`src/rtl/mips_isa_pkg.sv`:
```
// Shared ISA constants: opcode encodings, instruction field positions, default widths.
// No logic, so no latency.
// No handshake of its own, so no backpressure.
package mips_isa_pkg;

  localparam int XLEN_DEF  = 32;
  localparam int NREG_DEF  = 32;
  localparam int IMM_W_DEF = 16;

  // Field positions inside the 32-bit instruction word
  localparam int OP_LSB  = 26;
  localparam int OP_W    = 6;
  localparam int SRC_LSB = 21;
  localparam int TGT_LSB = 16;
  localparam int RD_LSB  = 11;

  typedef enum logic [5:0] {
    OP_ADDU = 6'd1,
    OP_BEQ  = 6'd2,
    OP_LW   = 6'd3,
    OP_MULT = 6'd4,
    OP_ADDI = 6'd5,
    OP_J    = 6'd6,
    OP_NOP  = 6'd7
  } opcode_e;

  // Anything outside 1..7 is decoded as a nop and flagged illegal
  function automatic logic is_legal(input logic [5:0] op);
    return (op >= 6'd1) && (op <= 6'd7);
  endfunction

endpackage

```
`src/rtl/decode_stage_if.sv`:
```
// Bundle of the decode stage's handshake, writeback and decoded-output signals.
// Pure wiring, no latency.
// Backpressure is carried by in_ready/out_ready; the interface adds none.
interface decode_stage_if #(
  parameter int XLEN = mips_isa_pkg::XLEN_DEF,
  parameter int NREG = mips_isa_pkg::NREG_DEF
);
  localparam int RAW = $clog2(NREG);

  logic            in_valid;
  logic            in_ready;
  logic [XLEN-1:0] ir;
  logic [XLEN-1:0] pc_i;
  logic            wb_en;
  logic [RAW-1:0]  wb_addr;
  logic [XLEN-1:0] wb_data;
  logic            flush;
  logic            out_valid;
  logic            out_ready;
  logic [5:0]      opcode;
  logic [RAW-1:0]  dest;
  logic [XLEN-1:0] a;
  logic [XLEN-1:0] b;
  logic [XLEN-1:0] sign_e;
  logic [XLEN-1:0] pc_o;
  logic            redirect;
  logic [XLEN-1:0] redirect_pc;
  logic            illegal;

  // Decode stage side
  modport slave (
    input  in_valid, ir, pc_i, wb_en, wb_addr, wb_data, flush, out_ready,
    output in_ready, out_valid, opcode, dest, a, b, sign_e, pc_o,
           redirect, redirect_pc, illegal
  );

  // Fetch / writeback / execute side
  modport master (
    output in_valid, ir, pc_i, wb_en, wb_addr, wb_data, flush, out_ready,
    input  in_ready, out_valid, opcode, dest, a, b, sign_e, pc_o,
           redirect, redirect_pc, illegal
  );

endinterface

```
`src/rtl/reg_file_2r1w.sv`:
```
// NREG x XLEN register file, two combinational read ports, one write port, R0 hardwired to 0.
// Reads are same-cycle; a write lands on the next edge but is forwarded to matching reads at once.
// No backpressure: a write is always taken.
module reg_file_2r1w #(
  parameter int XLEN = 32,
  parameter int NREG = 32,
  localparam int RAW = $clog2(NREG)
) (
  input  logic            clk,
  input  logic            reset,
  input  logic            we_i,
  input  logic [RAW-1:0]  waddr_i,
  input  logic [XLEN-1:0] wdata_i,
  input  logic [RAW-1:0]  raddr0_i,
  input  logic [RAW-1:0]  raddr1_i,
  output logic [XLEN-1:0] rdata0_o,
  output logic [XLEN-1:0] rdata1_o
);

  logic [XLEN-1:0] mem_q [NREG];

  // Storage: reset wipes every entry; writes to R0 are dropped
  always_ff @(posedge clk or posedge reset) begin
    if (reset) begin
      for (int i = 0; i < NREG; i++) mem_q[i] <= '0;
    end else if (we_i && (waddr_i != '0)) begin
      mem_q[waddr_i] <= wdata_i;
    end
  end

  // Read ports with write-through bypass; R0 always reads 0
  always_comb begin
    rdata0_o = '0;
    rdata1_o = '0;
    if (raddr0_i != '0)
      rdata0_o = (we_i && (waddr_i == raddr0_i)) ? wdata_i : mem_q[raddr0_i];
    if (raddr1_i != '0)
      rdata1_o = (we_i && (waddr_i == raddr1_i)) ? wdata_i : mem_q[raddr1_i];
  end

endmodule

```
`src/rtl/decode_stage.sv`:
```
// Decode stage: field decode, operand read, scoreboard hazard check, branch resolve.
// Latency 1: an accepted instruction appears on the outputs at the next edge.
// Holds the bundle while out_ready is low; in_ready drops on stall, hazard, redirect or flush.
module decode_stage
  import mips_isa_pkg::*;
#(
  parameter int XLEN  = XLEN_DEF,
  parameter int NREG  = NREG_DEF,
  parameter int IMM_W = IMM_W_DEF
) (
  input  logic          clk,
  input  logic          reset,
  decode_stage_if.slave bus
);
  localparam int RAW = $clog2(NREG);

  // Decoded fields of the offered instruction
  logic [5:0]      op_raw;
  logic [5:0]      op_eff;
  logic            legal;
  logic [RAW-1:0]  src, tgt, rd;
  logic            use_src, use_tgt, use_imm;
  logic [RAW-1:0]  dest_dec;
  logic [XLEN-1:0] imm_ext, sign_e_dec, a_dec, b_dec, rdata0, rdata1;
  logic            hazard, take, in_ready, accept;

  // Output bundle and scoreboard state
  logic            out_valid_q, out_valid_d;
  logic            redirect_q, redirect_d;
  logic            illegal_q, illegal_d;
  logic [5:0]      opcode_q, opcode_d;
  logic [RAW-1:0]  dest_q, dest_d;
  logic [XLEN-1:0] a_q, a_d, b_q, b_d, sign_e_q, sign_e_d;
  logic [XLEN-1:0] pc_q, pc_d, redirect_pc_q, redirect_pc_d;
  logic [NREG-1:0] busy_q, busy_d;

  assign op_raw  = bus.ir[OP_LSB +: OP_W];
  assign legal   = is_legal(op_raw);
  assign op_eff  = legal ? op_raw : OP_NOP;
  assign src     = bus.ir[SRC_LSB +: RAW];
  assign tgt     = bus.ir[TGT_LSB +: RAW];
  assign rd      = bus.ir[RD_LSB +: RAW];
  assign imm_ext = {{(XLEN-IMM_W){bus.ir[IMM_W-1]}}, bus.ir[IMM_W-1:0]};

  reg_file_2r1w #(.XLEN(XLEN), .NREG(NREG)) u_rf (
    .clk      (clk),
    .reset    (reset),
    .we_i     (bus.wb_en),
    .waddr_i  (bus.wb_addr),
    .wdata_i  (bus.wb_data),
    .raddr0_i (src),
    .raddr1_i (tgt),
    .rdata0_o (rdata0),
    .rdata1_o (rdata1)
  );

  // Per-opcode operand usage, destination and immediate selection
  always_comb begin
    use_src  = 1'b0;
    use_tgt  = 1'b0;
    use_imm  = 1'b0;
    dest_dec = '0;
    case (op_eff)
      OP_ADDU, OP_MULT: begin use_src = 1'b1; use_tgt = 1'b1; dest_dec = rd; end
      OP_BEQ:           begin use_src = 1'b1; use_tgt = 1'b1; use_imm = 1'b1; end
      OP_LW, OP_ADDI:   begin use_src = 1'b1; use_imm = 1'b1; dest_dec = tgt; end
      OP_J:             begin use_imm = 1'b1; end
      default: ;
    endcase
  end

  assign a_dec      = use_src ? rdata0 : '0;
  assign b_dec      = use_tgt ? rdata1 : '0;
  assign sign_e_dec = use_imm ? imm_ext : '0;

  // A source in flight is still safe if its writeback lands this very cycle (bypass)
  assign hazard = (use_src && (src != '0) && busy_q[src] && !(bus.wb_en && (bus.wb_addr == src))) ||
                  (use_tgt && (tgt != '0) && busy_q[tgt] && !(bus.wb_en && (bus.wb_addr == tgt)));

  assign take     = ((op_eff == OP_BEQ) && (a_dec == b_dec)) || (op_eff == OP_J);
  assign in_ready = (!out_valid_q || bus.out_ready) && !hazard && !redirect_q && !bus.flush;
  assign accept   = bus.in_valid && in_ready;

  // Output slot next state: flush kills, accept loads, consumption empties, else hold
  always_comb begin
    out_valid_d   = out_valid_q;
    redirect_d    = 1'b0;
    illegal_d     = illegal_q;
    opcode_d      = opcode_q;
    dest_d        = dest_q;
    a_d           = a_q;
    b_d           = b_q;
    sign_e_d      = sign_e_q;
    pc_d          = pc_q;
    redirect_pc_d = redirect_pc_q;
    if (bus.flush) begin
      out_valid_d = 1'b0;
    end else if (accept) begin
      out_valid_d   = 1'b1;
      redirect_d    = take;
      illegal_d     = !legal;
      opcode_d      = op_raw;
      dest_d        = dest_dec;
      a_d           = a_dec;
      b_d           = b_dec;
      sign_e_d      = sign_e_dec;
      pc_d          = bus.pc_i;
      redirect_pc_d = bus.pc_i + sign_e_dec;
    end else if (bus.out_ready) begin
      out_valid_d = 1'b0;
    end
  end

  // Scoreboard: writeback clears, a flushed bundle returns its bit, acceptance sets (set wins)
  always_comb begin
    busy_d = busy_q;
    if (bus.wb_en) busy_d[bus.wb_addr] = 1'b0;
    if (bus.flush && out_valid_q && (dest_q != '0)) busy_d[dest_q] = 1'b0;
    if (accept && (dest_dec != '0)) busy_d[dest_dec] = 1'b1;
  end

  // State registers
  always_ff @(posedge clk or posedge reset) begin
    if (reset) begin
      out_valid_q   <= 1'b0;
      redirect_q    <= 1'b0;
      illegal_q     <= 1'b0;
      opcode_q      <= '0;
      dest_q        <= '0;
      a_q           <= '0;
      b_q           <= '0;
      sign_e_q      <= '0;
      pc_q          <= '0;
      redirect_pc_q <= '0;
      busy_q        <= '0;
    end else begin
      out_valid_q   <= out_valid_d;
      redirect_q    <= redirect_d;
      illegal_q     <= illegal_d;
      opcode_q      <= opcode_d;
      dest_q        <= dest_d;
      a_q           <= a_d;
      b_q           <= b_d;
      sign_e_q      <= sign_e_d;
      pc_q          <= pc_d;
      redirect_pc_q <= redirect_pc_d;
      busy_q        <= busy_d;
    end
  end

  assign bus.in_ready    = in_ready;
  assign bus.out_valid   = out_valid_q;
  assign bus.redirect    = redirect_q;
  assign bus.illegal     = illegal_q;
  assign bus.opcode      = opcode_q;
  assign bus.dest        = dest_q;
  assign bus.a           = a_q;
  assign bus.b           = b_q;
  assign bus.sign_e      = sign_e_q;
  assign bus.pc_o        = pc_q;
  assign bus.redirect_pc = redirect_pc_q;

endmodule

```
`src/flat_wrapper.sv`:
```
// flat-port wrapper written by rule: the top's interface ports become plain ports
module decode_stage_flat import mips_isa_pkg::*;
#(
  parameter int XLEN  = XLEN_DEF,
  parameter int NREG  = NREG_DEF,
  parameter int IMM_W = IMM_W_DEF
)
  (clk, reset, bus_in_valid, bus_ir, bus_pc_i, bus_wb_en, bus_wb_addr, bus_wb_data, bus_flush, bus_out_ready, bus_in_ready, bus_out_valid, bus_opcode, bus_dest, bus_a, bus_b, bus_sign_e, bus_pc_o, bus_redirect, bus_redirect_pc, bus_illegal);
  decode_stage_if #(.XLEN(XLEN), .NREG(NREG)) bus_i ();
  input  logic clk;
  input  logic reset;
  input wire logic [$bits(bus_i.in_valid)-1:0] bus_in_valid;
  input wire logic [$bits(bus_i.ir)-1:0] bus_ir;
  input wire logic [$bits(bus_i.pc_i)-1:0] bus_pc_i;
  input wire logic [$bits(bus_i.wb_en)-1:0] bus_wb_en;
  input wire logic [$bits(bus_i.wb_addr)-1:0] bus_wb_addr;
  input wire logic [$bits(bus_i.wb_data)-1:0] bus_wb_data;
  input wire logic [$bits(bus_i.flush)-1:0] bus_flush;
  input wire logic [$bits(bus_i.out_ready)-1:0] bus_out_ready;
  output wire logic [$bits(bus_i.in_ready)-1:0] bus_in_ready;
  output wire logic [$bits(bus_i.out_valid)-1:0] bus_out_valid;
  output wire logic [$bits(bus_i.opcode)-1:0] bus_opcode;
  output wire logic [$bits(bus_i.dest)-1:0] bus_dest;
  output wire logic [$bits(bus_i.a)-1:0] bus_a;
  output wire logic [$bits(bus_i.b)-1:0] bus_b;
  output wire logic [$bits(bus_i.sign_e)-1:0] bus_sign_e;
  output wire logic [$bits(bus_i.pc_o)-1:0] bus_pc_o;
  output wire logic [$bits(bus_i.redirect)-1:0] bus_redirect;
  output wire logic [$bits(bus_i.redirect_pc)-1:0] bus_redirect_pc;
  output wire logic [$bits(bus_i.illegal)-1:0] bus_illegal;
  assign bus_i.in_valid = bus_in_valid;
  assign bus_i.ir = bus_ir;
  assign bus_i.pc_i = bus_pc_i;
  assign bus_i.wb_en = bus_wb_en;
  assign bus_i.wb_addr = bus_wb_addr;
  assign bus_i.wb_data = bus_wb_data;
  assign bus_i.flush = bus_flush;
  assign bus_i.out_ready = bus_out_ready;
  assign bus_in_ready = bus_i.in_ready;
  assign bus_out_valid = bus_i.out_valid;
  assign bus_opcode = bus_i.opcode;
  assign bus_dest = bus_i.dest;
  assign bus_a = bus_i.a;
  assign bus_b = bus_i.b;
  assign bus_sign_e = bus_i.sign_e;
  assign bus_pc_o = bus_i.pc_o;
  assign bus_redirect = bus_i.redirect;
  assign bus_redirect_pc = bus_i.redirect_pc;
  assign bus_illegal = bus_i.illegal;
  decode_stage #(.XLEN(XLEN), .NREG(NREG), .IMM_W(IMM_W)) u_core (.clk(clk), .reset(reset), .bus(bus_i));
endmodule
```
`config.mk`:
```
export PLATFORM = asap7
export DESIGN_NAME = decode_stage_flat
export DESIGN_NICKNAME = d
export VERILOG_FILES = /design/src/rtl/mips_isa_pkg.sv /design/src/rtl/decode_stage_if.sv /design/src/rtl/reg_file_2r1w.sv /design/src/rtl/decode_stage.sv /design/src/flat_wrapper.sv
export SDC_FILE = /design/constraint.sdc
export NUM_CORES = 2
export LEC_CHECK = 0
export BUFFER_PORTS_ARGS = -buffer_cell BUFx2_ASAP7_75t_R
export CAP_MARGIN = 30
export CELL_PAD_IN_SITES_DETAIL_PLACEMENT = 1
export CELL_PAD_IN_SITES_GLOBAL_PLACEMENT = 2
export CORE_MARGIN = 0.5
export CORE_UTILIZATION = 46
export CORNER = TC
export DETAILED_ROUTE_END_ITERATION = 8
export GPL_TIMING_DRIVEN = 1
export MAX_ROUTING_LAYER = M5
export PLACE_DENSITY = 0.91
export SETUP_SLACK_MARGIN = 20.0
export SYNTH_ARGS = -nofsm -noshare
export SYNTH_HDL_FRONTEND = slang
export SYNTH_HIERARCHICAL = 1
export SYNTH_MINIMUM_KEEP_SIZE = 0
export SYNTH_SLANG_ARGS = --single-unit
```
`constraint.sdc`:
```
# times in ps, capacitances in fF
create_clock -name clk -period 7080 [get_ports clk]
set_clock_uncertainty 15 [all_clocks]
set_input_delay 708 -clock clk [delete_from_list [all_inputs] [get_ports clk]]
set_output_delay 708 -clock clk [all_outputs]
set_load 1 [all_outputs]
```
**Word level (Yosys, flattened, before mapping)**

Cells that the tools add are included.

- Word-level logic and storage cells: 159
- Flip-flop bits (word level): 1,230
- Bits of input ports: 107
- Output and inout bits: 175

- Magnitude comparators: 14
- $add $sub $neg: 1
- Bitwise operators: 9
- Eq/ne operators: 9
- Reductions and logical operators: 44
- Mux-type cells: 39

Operator list:

| cell | count |
|---|---|
| $bwmux W1024 | 1 |
| $mux W32 | 15 |
| $bmux W32 S5 | 2 |
| $demux W32 S5 | 1 |
| $and A32 B32 Y32 | 2 |
| $not A32 Y32 | 2 |
| $add A32 B32 Y32 | 1 |
| $eq A32 B32 Y1 | 1 |
| $or A32 B32 Y32 | 1 |
| $lt A5 B6 Y1 const B | 5 |
| $reduce_bool A5 Y1 | 5 |
| $logic_and A1 B1 Y1 | 22 |
| $eq A6 B3 Y1 const B | 3 |
| $ge A6 B6 Y1 const B | 3 |
| $not A5 Y6 | 3 |
| $demux W1 S5 | 3 |
| $ge A5 B1 Y1 const B | 3 |
| $mux W1 | 13 |
| $eq A6 B2 Y1 const B | 2 |
| $bmux W1 S5 | 2 |
| $eq A5 B5 Y1 | 2 |
| $pmux W5 S2 | 1 |
| $logic_not A1 Y1 | 7 |
| $eq A6 B1 Y1 const B | 1 |
| other kinds (12) | 15 |

**Depth between registers and ports, before layout**

- Depth in word-level cells: 17
- Mapped depth: 18
- Mapped depth without buffers: 14

**Modules after synthesis**

Netlist, hierarchy kept.

By module, submodules not included:

| module | cells an instance | sequential area each (µm²) | area an instance (µm²) | times used |
|---|---|---|---|---|
| reg_file_2r1w | 7,028 | 376.047 | 939.564 | 1 |
| decode_stage | 1,631 | 71.646 | 206.088 | 1 |

**Worst setup path before layout**

No wires, ideal clock.

- Path type: input-to-output
- Start point: in bus_ir[17]
- End point: out bus_in_ready
- Setup slack: 5,367.1 ps
- Arrival time: 989.9 ps
- Stages: 11
- Buffers on the path: 5
- Cells stage by stage: BUFx3 -> BUFx2 -> OA211x2 -> OR3x1 -> AOI21x1 -> OR4x1 -> AND4x1 -> BUFx6f -> BUFx3 -> BUFx2 -> AND2x2

- Word-level cells in the longest chain between the ends: 9
- Elaborated cells between the ends (all ways): 14
- Those cells by class: 1 x eq/ne; 2 x mux; 11 x reduce/logical

Ends and longest elaborated chain:

| item | line | text |
|---|---|---|
| start: declaration | flat_wrapper.sv:13 | `input wire logic [$bits(bus_i.ir)-1:0] bus_ir;` |
| $bmux W1 S5 (tied with other cells) | decode_stage.sv:78 | `(use_tgt && (tgt != '0) && busy_q[tgt] && !(bus.wb_en && (bus.wb_addr == tgt)));` |
| $mux W1 (implied by the code) or $logic_and A1 B1 Y1 (tied branches) | decode_stage.sv:78 |  |
| $logic_and A1 B1 Y1 or $logic_not A1 Y1 (tied branches) | decode_stage.sv:78 |  |
| $logic_and A1 B1 Y1 (*) | decode_stage.sv:78 |  |
| $logic_or A1 B1 Y1 (*) | decode_stage.sv:77 | `assign hazard = (use_src && (src != '0) && busy_q[src] && !(bus.wb_en && (bus.wb_addr == src))) \|\|` |
| $logic_not A1 Y1 (*) | decode_stage.sv:81 | `assign in_ready = (!out_valid_q \|\| bus.out_ready) && !hazard && !redirect_q && !bus.flush;` |
| $logic_and A1 B1 Y1 (*) (3 in a row) | decode_stage.sv:81 |  |
| end: declaration | flat_wrapper.sv:20 | `output wire logic [$bits(bus_i.in_ready)-1:0] bus_in_ready;` |

Mark *: on every way between the ends. The rest lies on a longest branch, timed or not. The select of a mux whose other input is x is not followed.

**Worst setup path after layout**

- Start point: in bus_ir[27]
- End point: out bus_in_ready

- Word-level cells in the longest chain between the ends: 14
- Elaborated cells between the ends (all ways): 24
- Those cells by class: 2 x order compare; 5 x eq/ne; 3 x mux; 14 x reduce/logical

Ends and longest elaborated chain:

| item | line | text |
|---|---|---|
| $ge A6 B1 Y1 or $le A6 B3 Y1 (tied branches) | mips_isa_pkg.sv:29 | `return (op >= 6'd1) && (op <= 6'd7);` |
| $logic_and A1 B1 Y1 | mips_isa_pkg.sv:29 |  |
| $mux W6 (*) | decode_stage.sv:39 | `assign op_eff = legal ? op_raw : OP_NOP;` |
| $eq A6 B1 Y1 (tied with other cells) | decode_stage.sv:63 | `case (op_eff)` |
| $reduce_or A5 Y1 (no line) or $reduce_or A3 Y1 (tied branches) | - |  |
| $mux W1 | decode_stage.sv:63 |  |
| $logic_and A1 B1 Y1 (on tied branches) (3 in a row) | decode_stage.sv:77, decode_stage.sv:78 |  |
| $logic_or A1 B1 Y1 (*) | decode_stage.sv:77 |  |
| $logic_not A1 Y1 (*) | decode_stage.sv:81 |  |
| $logic_and A1 B1 Y1 (*) (3 in a row) | decode_stage.sv:81 |  |

Mark *: on every way between the ends. The rest lies on a longest branch, timed or not.

==> out/qor.yml <==
cts_setup_buffers: 0
worst_pin_slew_ps: 457
grt_use_total_pct: 21.5
synth_cells: 8659
drv_slew: 137
io_buffers: 281
grt_pass1_vias: 79060
synth_flop_cell: "DFFASRHQNx1"
fin_crit_sh_pct: 26.3
fin_setup_tns_ps: 0
wirelength_um: 36900
layout_setup_ws_ps: 5217
place_area_um2: 1180
die_area_um2: 2590
final_util_pct: 49.2
yosys-top-cells-area: "DFFASRHQNx1, OA21x2, NAND2x1, OA211x2, AO21x1"
hp-start: "u_core/bus.illegal"
root_buffer: "BUFx16f"
ff_latch_area_um2: 448
syn_area_um2: 1150
clockBufferDepth: 3
worstSetupStartpoint: "bus_ir[27]"
whs_ps: 44.3
status: "finished, violations left"
die_h_um: 50.9
n_antenna_cell: 0
via_per_inst: 9.08
drv_cap: 0
grt_max_degree: 143
synth_cell_types: 49
pre_cts_ws_ps: 5238
cts_resized: 0
ant_nets: 0
cts_tree: "built"
rsz0062_at_grt: "false"
post-dp-hpwl_um: 22500
ir_worst_vdd_mv: 0.283
ys_top_cells_by_count: "NAND2x1, OA21x2, DFFASRHQNx1"
rows: 184
place.gp.congestion: 0.721
drt-wirelength-per-cell_um: 3.70
hold_viol: 0
clk_pin_slew_ps: 16
ys_warn_count: 34
fin_nets: 9577
finalSetupViolations: 0
failed_checks: "slew limit"
firstDrtPassIters: 5
overflow: 0
ys_ff_latch: 1181
async_flop_share_pct: 100
leakagePower_nw: 876
postLayoutCellArea_um2: 1220
dpl.cell_count: 9855
multi_input_area_um2: 599
grt_pass1_wl_um: 52000
powerDensity_nw_per_um2: 532
start_kind: "input pin"
cts_buffers: 69
total_power_uw: 648
worstPathRequired_ps: 6357
cts.sinks: 1181
drc: 0
io_pins: 282
start_util_pct: 46.3
fin_cells: 9980
drt-initial-drc-count: 2728
reg2reg_from: "u_core/busy_q[14]"
cts_hold_buffers: 0
drive_gt1_share_pct: 34.4
syn_area_per_cell_um2: 0.132
critPathMaxFanout: 66
post-synth-top-count-cell: "NAND2x1"
worstSetupEndpointType: "output port"
synth_top_area_share_pct: 39.1
via_count: 90593
max_slew_margin_pct: -42.8
period_needed_ps: 1863
clk_latency_ps: 102
htree_levels: 3
die_w_um: 50.9
nFillCells: 16219
synth-seq-area-share_pct: 39.1
hp-class: "flip-flop to flip-flop"
arrival_ps: 1140
clock.fmax_mhz: 537
core_area_um2: 2480
crit_type: "input pin to output port"
area_growth_pct: 6.34
yosys.area.top_type: "DFFASRHQNx1"
## worst paths after layout
kind / end / slack [ps] / cells after the start
max: bus_in_ready / 5217 / 10
min: u_core/bus.illegal / 44 / 1
max reg2reg: u_core/bus.sign_e[12] / 6409 / 10
min reg2reg: u_core/bus.illegal / 44 / 1
max in group asynchronous: u_core/u_rf/mem_q[819] / 5845 / 7
min in group asynchronous: u_core/u_rf/mem_q[165] / 612 / 2
## registers in the layout (all words and copies together) (netlist names)
register                count
u_core/bus.b               32
u_core/bus.pc_o            32
u_core/u_rf/mem_q         992
u_core/busy_q              31
u_core/bus.opcode           6
u_core/bus.redirect         1
u_core/bus.out_valid        1
u_core/bus.dest             5
u_core/bus.redirect_pc     32
u_core/bus.a               32
u_core/bus.illegal          1
u_core/bus.sign_e          16
## final cells by class
type	instances	area share [%]
clock inverters	14	0.154
inverters	707	2.56
flip-flops and latches	1181	36.7
well taps	461	1.10
tie cells	1181	4.24
repair buffers	432	3.17
multi-input cells	5897	49.2
clock buffers	107	2.87
## worst max-delay path: stages
cell     delay (ps)
BUFx2            29
XOR2x2           41
OA211x2          27
BUFx3            58
OA21x2           44
INVx1            12
OR5x1            42
AND4x1           69
AND2x2           45
BUFx2            20
## routing by layer
metal | track usage [%] | up-vias | wire length [µm]
M2 | 38.7 | 52043 | 12400
M6 | - | 0 | 0
M4 | 5.06 | 609 | 5570
M5 | 2.81 | 0 | 939
M7 | - | - | 0
M3 | 34.1 | 7786 | 18000
M1 | - | 30155 | -
## power breakdown
group | switching, mW | internal (mW) | total [mW]
clock | 0.0752 | 0.110 | 0.186
combinational | 0.0936 | 0.107 | 0.202
sequential | 0.0326 | 0.228 | 0.261
## layout by cell type, fill, tap and decap left out, types with 8 or more instances in the layout
cell type and instances:
NAND2x1 1529, OA21x2 1439, DFFASRHQNx1 1181, TIEHIx1 1181, OA211x2 737, INVx1 698, AO21x1 683, BUFx2 293
NOR2x1 182, AND3x1 181, AND2x2 172, OR4x1 150, OR2x2 107, BUFx3 106, AO221x1 97, OR3x1 94
AOI211x1 79, BUFx24 68, XNOR2x2 64, AO21x2 63, AO32x1 53, OA31x2 45, BUFx6f 36, AND4x1 27
OA22x2 23, AO22x1 22, AOI21x1 21, XOR2x2 14, BUFx8 12, BUFx10 12, OAI21x1 12, XNOR2x1 12
OAI22x1 11, BUFx16f 10, AO211x2 9, MAJx2 9, AOI22x1 9, INVx4 8
## logic make-up after synthesis
logic type | count (synthesis) | share of synthesized area (%)
AO/OA/AOI/OAI | 3325 | 31.6
XOR/XNOR | 90 | 1.28
adder cells (fa/ha/maj) | 10 | 0.121
buffers and inverters | 1579 | 8.64
flip-flops | 1181 | 39.1
other | 2 | 0.00764
AND/OR/NAND/NOR | 2472 | 19.2
Power figures use the tool's default switching activity.
